**src/rtl/tracer_dump_ctrl.sv**
```systemverilog
// tracer_dump_ctrl: programs the trace logger over Wishbone, arms it,
// waits for the trigger hit plus the post-trigger window, then streams
// the whole capture out 32 bits at a time on a valid/ready port.
//
// Ports:
//   wb_clk_i, wb_rst_i        clock, synchronous active-high reset
//   start_i, abort_i          run control (abort wins over start)
//   trig_val_i, post_cnt_i    run settings, sampled on start_i
//   trig_i                    trigger bus shared with the logger
//   wbm_*                     Wishbone master towards the logger
//   dump_data_o/valid/ready   capture stream out
//   busy_o, done_o            run status
//   trig_seen_o               trigger observed in this run
//
// Parameters: DATA_WIDTH (multiple of 32), POST_SLACK.
// Define TRACER_DUMP_HEADER_EN to prefix the stream with two
// header words (magic | DATA_WORDS, then post_cnt).
module tracer_dump_ctrl #(
    parameter int DATA_WIDTH = 96,
    parameter int POST_SLACK = 4
) (
    input  logic        wb_clk_i,
    input  logic        wb_rst_i,
    input  logic        start_i,
    input  logic        abort_i,
    input  logic [31:0] trig_val_i,
    input  logic [9:0]  post_cnt_i,
    input  logic [31:0] trig_i,
    output logic [21:0] wbm_adr_o,
    output logic [31:0] wbm_dat_o,
    output logic [3:0]  wbm_sel_o,
    output logic        wbm_we_o,
    output logic        wbm_cyc_o,
    output logic        wbm_stb_o,
    input  logic [31:0] wbm_dat_i,
    input  logic        wbm_ack_i,
    output logic [31:0] dump_data_o,
    output logic        dump_valid_o,
    input  logic        dump_ready_i,
    output logic        busy_o,
    output logic        done_o,
    output logic        trig_seen_o
);

    localparam int DATA_WORDS = DATA_WIDTH / 32;
    localparam logic [11:0] LAST_W = 12'(DATA_WORDS);

`ifdef TRACER_DUMP_HEADER_EN
    localparam logic [31:0] HDR_MAGIC = 32'h7EAC_E000 | 32'(DATA_WORDS);

    typedef enum logic [3:0] {
        S_IDLE, S_CFG, S_ARM, S_SETTLE, S_WAIT_TRIG,
        S_WAIT_POST, S_HDR, S_RD, S_PUSH, S_DONE
    } state_t;
`else
    typedef enum logic [3:0] {
        S_IDLE, S_CFG, S_ARM, S_SETTLE, S_WAIT_TRIG,
        S_WAIT_POST, S_RD, S_PUSH, S_DONE
    } state_t;
`endif

    state_t      state;
    logic [31:0] trig_val;
    logic [9:0]  post_cnt;
    logic [10:0] post_timer;
    logic        settle_cnt;
    logic [9:0]  idx;
    logic [11:0] w;
`ifdef TRACER_DUMP_HEADER_EN
    logic        hdr_sel;
`endif

    assign wbm_sel_o = 4'hF;
    assign busy_o    = (state != S_IDLE) && (state != S_DONE);
    assign done_o    = (state == S_DONE);

    always_ff @(posedge wb_clk_i) begin
        if (wb_rst_i) begin
            state        <= S_IDLE;
            trig_val     <= '0;
            post_cnt     <= '0;
            post_timer   <= '0;
            settle_cnt   <= 1'b0;
            idx          <= '0;
            w            <= '0;
`ifdef TRACER_DUMP_HEADER_EN
            hdr_sel      <= 1'b0;
`endif
            wbm_adr_o    <= '0;
            wbm_dat_o    <= '0;
            wbm_we_o     <= 1'b0;
            wbm_cyc_o    <= 1'b0;
            wbm_stb_o    <= 1'b0;
            dump_data_o  <= '0;
            dump_valid_o <= 1'b0;
            trig_seen_o  <= 1'b0;
        end else if (abort_i) begin
            // In-flight bus cycle and pending stream word are dropped.
            state        <= S_IDLE;
            wbm_we_o     <= 1'b0;
            wbm_cyc_o    <= 1'b0;
            wbm_stb_o    <= 1'b0;
            dump_valid_o <= 1'b0;
        end else begin
            unique case (state)
                S_IDLE, S_DONE: begin
                    if (start_i) begin
                        trig_val    <= trig_val_i;
                        post_cnt    <= post_cnt_i;
                        trig_seen_o <= 1'b0;
                        state       <= S_CFG;
                    end
                end
                // Each bus state issues on its first cycle (cyc low) and
                // leaves on ack, so cyc is low for one cycle in between.
                S_CFG: begin
                    if (!wbm_cyc_o) begin
                        wbm_cyc_o <= 1'b1;
                        wbm_stb_o <= 1'b1;
                        wbm_we_o  <= 1'b1;
                        wbm_adr_o <= 22'd4;
                        wbm_dat_o <= {22'b0, post_cnt};
                    end else if (wbm_ack_i) begin
                        wbm_cyc_o <= 1'b0;
                        wbm_stb_o <= 1'b0;
                        wbm_we_o  <= 1'b0;
                        state     <= S_ARM;
                    end
                end
                S_ARM: begin
                    if (!wbm_cyc_o) begin
                        wbm_cyc_o <= 1'b1;
                        wbm_stb_o <= 1'b1;
                        wbm_we_o  <= 1'b1;
                        wbm_adr_o <= 22'd0;
                        wbm_dat_o <= trig_val;
                    end else if (wbm_ack_i) begin
                        wbm_cyc_o  <= 1'b0;
                        wbm_stb_o  <= 1'b0;
                        wbm_we_o   <= 1'b0;
                        settle_cnt <= 1'b1;
                        state      <= S_SETTLE;
                    end
                end
                // Logger needs two cycles to re-arm; ignore matches here.
                S_SETTLE: begin
                    if (settle_cnt) settle_cnt <= 1'b0;
                    else            state      <= S_WAIT_TRIG;
                end
                S_WAIT_TRIG: begin
                    if (trig_i == trig_val) begin
                        trig_seen_o <= 1'b1;
                        post_timer  <= {1'b0, post_cnt} + 11'(POST_SLACK);
                        state       <= S_WAIT_POST;
                    end
                end
                S_WAIT_POST: begin
                    if (post_timer == '0) begin
                        idx <= '0;
                        w   <= '0;
`ifdef TRACER_DUMP_HEADER_EN
                        hdr_sel      <= 1'b0;
                        dump_data_o  <= HDR_MAGIC;
                        dump_valid_o <= 1'b1;
                        state        <= S_HDR;
`else
                        state <= S_RD;
`endif
                    end else begin
                        post_timer <= post_timer - 11'd1;
                    end
                end
`ifdef TRACER_DUMP_HEADER_EN
                S_HDR: begin
                    if (dump_ready_i) begin
                        if (!hdr_sel) begin
                            hdr_sel     <= 1'b1;
                            dump_data_o <= {22'b0, post_cnt};
                        end else begin
                            dump_valid_o <= 1'b0;
                            state        <= S_RD;
                        end
                    end
                end
`endif
                S_RD: begin
                    if (!wbm_cyc_o) begin
                        wbm_cyc_o <= 1'b1;
                        wbm_stb_o <= 1'b1;
                        wbm_we_o  <= 1'b0;
                        wbm_adr_o <= {w, idx};
                    end else if (wbm_ack_i) begin
                        wbm_cyc_o    <= 1'b0;
                        wbm_stb_o    <= 1'b0;
                        dump_data_o  <= wbm_dat_i;
                        dump_valid_o <= 1'b1;
                        state        <= S_PUSH;
                    end
                end
                // Entry-major walk: all words of one entry, then next.
                S_PUSH: begin
                    if (dump_ready_i) begin
                        dump_valid_o <= 1'b0;
                        if (w == LAST_W) begin
                            w <= '0;
                            if (idx == 10'd1023) begin
                                state <= S_DONE;
                            end else begin
                                idx   <= idx + 10'd1;
                                state <= S_RD;
                            end
                        end else begin
                            w     <= w + 12'd1;
                            state <= S_RD;
                        end
                    end
                end
                default: state <= S_IDLE;
            endcase
        end
    end

endmodule

```
**config.mk**
```make
export PLATFORM = ihp-sg13g2
export DESIGN_NAME = tracer_dump_ctrl
export DESIGN_NICKNAME = d
export VERILOG_FILES = /design/src/rtl/tracer_dump_ctrl.sv
export SDC_FILE = /design/constraint.sdc
export NUM_CORES = 1
export LEC_CHECK = 0
export BUFFER_PORTS_ARGS = -buffer_cell sg13g2_buf_4
export CAP_MARGIN = 0
export CORE_MARGIN = 35
export CORE_UTILIZATION = 55
export CTS_CLUSTER_DIAMETER = 40
export CTS_CLUSTER_SIZE = 8
export DETAILED_ROUTE_END_ITERATION = 8
export GPL_TIMING_DRIVEN = 1
export PLACE_DENSITY_LB_ADDON = 0.3
export SLEW_MARGIN = 20
export SYNTH_ARGS = -nofsm -noshare
export SYNTH_HDL_FRONTEND = slang
export SYNTH_SLANG_ARGS = --single-unit
```
**constraint.sdc**
```tcl
create_clock -name wb_clk_i -period 1.5 [get_ports wb_clk_i]
set_input_delay 0.3 -clock wb_clk_i [delete_from_list [all_inputs] [get_ports wb_clk_i]]
set_output_delay 0.3 -clock wb_clk_i [all_outputs]
set_load 0.05 [all_outputs]
```
==> summary.md <==
| Metric | Value |
|---|---|
| Max-fanout violation count | `1` |
| Post-layout min period | `1.42 ns` |
| Longest Clk Path Bufs | `3` |
| Critical Path AT | `1.66 ns` |
| Remaining global-route overflow | `0` |
| FF-to-FF Start | `w[2]$_SDFFE_PP0P_` |
| Hold path start | `wbm_dat_i[7]` |
| Post-synth top area share | `0.522` |
| Total global-route track usage | `0.0961` |
| Setup TNS | `0 ns` |
| Core box area | `28300 um2` |
| Worst Path Max Fanout | `3` |
| Psw | `2.08 mW` |
| Clk Latency, worst-skew pair | `~0.37 ns` |
| Violations in the final reports | `fanout limit` |
| Relative slew slack | `0.888` |
| Vias in the first global route | `8468` |
| Port bufs | `204` |
| Sequential cell area | `8390 um2` |
| DR WL/cell | `28.4 um` |
| Max Clock Freq | `0.704 GHz` |
| Final Net Count | `1604` |
| Largest net degree at the start of global routing | `17` |
| Post-Syn Area | `16100 um2` |
| Starting DRC count in detailed routing | `525` |
| Post-Layout Cell Count | `1501` |
| Chip Width | `241 um` |
| Die Y | `241 um` |
| Largest stage delay, worst path | `0.24 ns` |
| Switching part of the total | `0.174` |
| Post-synth cell types | `36` |
| Clock skew | `0.00746 ns` |
| Pwr Density | `537 nW/um2` |
| Top cell type by total area after synthesis | `dfrbpq_1` |
| Post-CTS Hold Fix Bufs | `0` |
| Die Area | `58000 um2` |
| Antenna violations before repair | `0` |
| Clock tree from TritonCTS | `built` |
| Clk pwr share | `0.393` |
| P_int | `9.89 mW` |
| Synth area leaders | `dfrbpq_1 (52%), nand2_1 (8.8%), a21oi_1 (8.0%)` |
| GP Congestion | `just under 0.6` |
| CTS Buf Count | `49` |
| DRT Wirelength | `42700 um` |
| Crit-path slowest cell | `nor4_1` |
| Seq/Total Area, Yosys | `0.522` |
| Setup WS post-layout | `0.0799 ns` |
| Multi-input combinational cell area | `about 7000 um2` |
| FF+latch count, synth | `171` |
| Worst vdd ir | `7.10 mV` |
| Gate power share | `0.074` |
| Pre-CTS setup slack | `-0.134 ns` |
| CTS Root Cell | `buf_8` |
| Final hold vios | `0` |
| Rows | `44` |
| IO Pins | `209` |
| Ys flop type | `dfrbpq_1` |
| Slew @ Worst Pin | `0.282 ns` |
| Share of cells above drive strength 1 | `0.205` |
| Vias per cell | `5.76` |
| DRC | `0` |
| Status | `complete, but fails checks` |
| Clk sink count | `about 170` |
| Drt first pass iters | `4` |
| CP Launch Point | `w[2]$_SDFFE_PP0P_` |
| Clk slew on worst S/H paths | `0.03 ns` |
| CTS H-Tree Depth | `5` |
| Crit path launch type | `flip-flop` |
| Share of power burned in registers | `0.533` |
| Max cap viols | `0` |
| Tcrit/Tclk final | `0.947` |
| Worst setup EP type | `flip-flop` |
| Post-DP HPWL | `34300 um` |
| Initial Util | `0.566` |
| First-pass GRT wire length | `~64000 um` |
| Syn_area_per_cell | `roughly 16 um2` |
| Via Count | `8643` |
| Crit path cell chain | `nor4_1 -> nand4_1 -> buf_4 -> or4_1 -> nor3_1 -> nand3_1 -> o21ai_1` |
| Diodes inserted | `0` |
| Inst Count DP | `1438` |
| Final Setup Violations | `0` |
| Tapcell Cnt | `0` |
| Slew Limit Fails | `0` |
| Worst setup path category | `flip-flop to flip-flop` |
| Ys Warns | `1` |
| RSZ-0062 raised after global routing | `no` |
| Hold Crit Class | `input port to flip-flop` |
| Cells after synthesis | `about 1.0k` |
| Area growth syn-to-layout | `39.0%` |
| # fillers | `1123` |
| ANT nets after route | `0` |
| Data required, critical path | `1.74 ns` |
| Static leakage | `554 nW` |
flip-flops by register name (all words and copies together), names as in the netlist, 4 cells and up:
| signal | count |
|---|---|
| post_cnt | 10 |
| w | 12 |
| idx | 10 |
| wbm_adr_o | 22 |
| trig_val | 32 |
| wbm_dat_o | 32 |
| state | 4 |
| post_timer | 11 |
| dump_data_o | 32 |
final timing paths:
check / to / slack (ns) / cells past startpoint
min: dump_data_o[7]$_SDFFE_PP0P_ / 0.1 / 3
min reg2reg: settle_cnt$_SDFFE_PP0P_ / 0.29 / 2
max reg2reg: state[3]$_SDFFE_PP0P_ / 0.08 / 7
max: state[3]$_SDFFE_PP0P_ / 0.08 / 7
layout make-up:
cell class / instances / share of cell area
Tie cell: 175 / 0.0569
Clock inverter: 11 / 0.00268
Timing Repair Buffer: 348 / 0.186
Sequential cell: 171 / 0.376
Multi-Input combinational cell: 728 / 0.306
Inverter: 19 / 0.00464
Clock buffer: 49 / 0.0674
synthesized netlist by cell type, types with 2 or more instances:
cell      instances
mux2_1           14
a22oi_1          23
buf_2            16
nor2b_1          20
a21o_1           10
dfrbpq_1        171
buf_4             4
nand2b_1         15
nor3_2            4
or2_1             7
xnor2_1          36
nor4_1           11
xor2_1            3
buf_1            74
o21ai_1          37
buf_8             2
nor2_1           79
nand3b_1          7
a221oi_1          6
nor4_2            2
and4_1            2
or4_1             4
nor3_1           27
nand4_1          20
nand3_1          39
nand2_1         195
and3_1            2
a21oi_1         142
or3_1             8
and2_1           11
inv_1            19
what timing repair did:
| item | in CTS | in global routing |
|---|---|---|
| gates resized for setup | 2 | 16 |
| setup endpoints to repair | 4 | 80 |
| setup buffers | 1 | 2 |
| pin swaps | 2 | 16 |
power groups by stage:
stage          sequential (mW)  combinational (mW)  clock, mW
2_1_floorplan             6.45               0.450          0
3_5_place_dp              6.44               0.849          0
3_3_place_gp              6.43               0.833          0
6_report                  6.39               0.886       4.70
5_1_grt                   6.39               0.966       4.91
4_1_cts                   6.38               0.861       4.72
cells by family (layout without fill, tap and decap cells):
family | count (synthesis) | count (layout) | synth area share
muxes | 14 | 14 | 0.0158
buffers and inverters | 115 | 427 | 0.0555
xor gates and xnor gates | 39 | 39 | 0.0353
AOI/OAI and AO/OA | 219 | 219 | 0.131
and+or+nand+nor | 456 | 456 | 0.240
DFF | 171 | 171 | 0.522
other | 1 | 175 | 0.000452
per-layer routing:
metal	routed length [um]	global-route usage	share of wire
Metal5	0	0	0
Metal4	1790	0.00295	0.042
Metal3	18200	0.145	0.43
Metal2	22600	0.247	0.53
through the flow:
stage          utilization  area [um2]  power (mW)  hold WS, ns
4_1_cts              0.784       22200        12.0       0.0713
3_3_place_gp         0.728       20600        7.27        0.282
3_5_place_dp         0.728       20600        7.29        0.284
6_report             0.787       22300        12.0       0.0999
2_1_floorplan            -       17300        6.90        0.262
5_1_grt              0.787       22300        12.3       0.0682
cells in the final DEF, fill, tap and decap left out, types with 3 or more instances in the layout:
master / n
or2_1: 7
a221oi_1: 6
a21o_1: 9
mux2_1: 14
nand4_1: 20
nor3_1: 27
nand2b_1: 15
buf_1: 114
dfrbpq_1: 165
or4_1: 4
buf_16: 16
tiehi: 175
buf_2: 20
buf_8: 37
xor2_1: 3
and2_1: 11
dfrbpq_2: 6
nor3_2: 4
or3_1: 8
nand3_1: 39
a22oi_1: 23
nand2_1: 194
o21ai_1: 37
nor2_1: 78
buf_4: 210
nor4_2: 6
inv_1: 30
xnor2_1: 36
nand3b_1: 7
nor4_1: 7
nor2b_1: 19
a21oi_1: 142
worst max-delay path, delay by kind of cell, from the launching register on:
kind | cells | cell delay (ns)
and+or+nand+nor | 5 | 0.93
DFF | 1 | 0.18
buffers and inverters | 1 | 0.12
AOI/OAI and AO/OA | 1 | 0.05
Note: power is estimated with default switching activity, not from simulation.
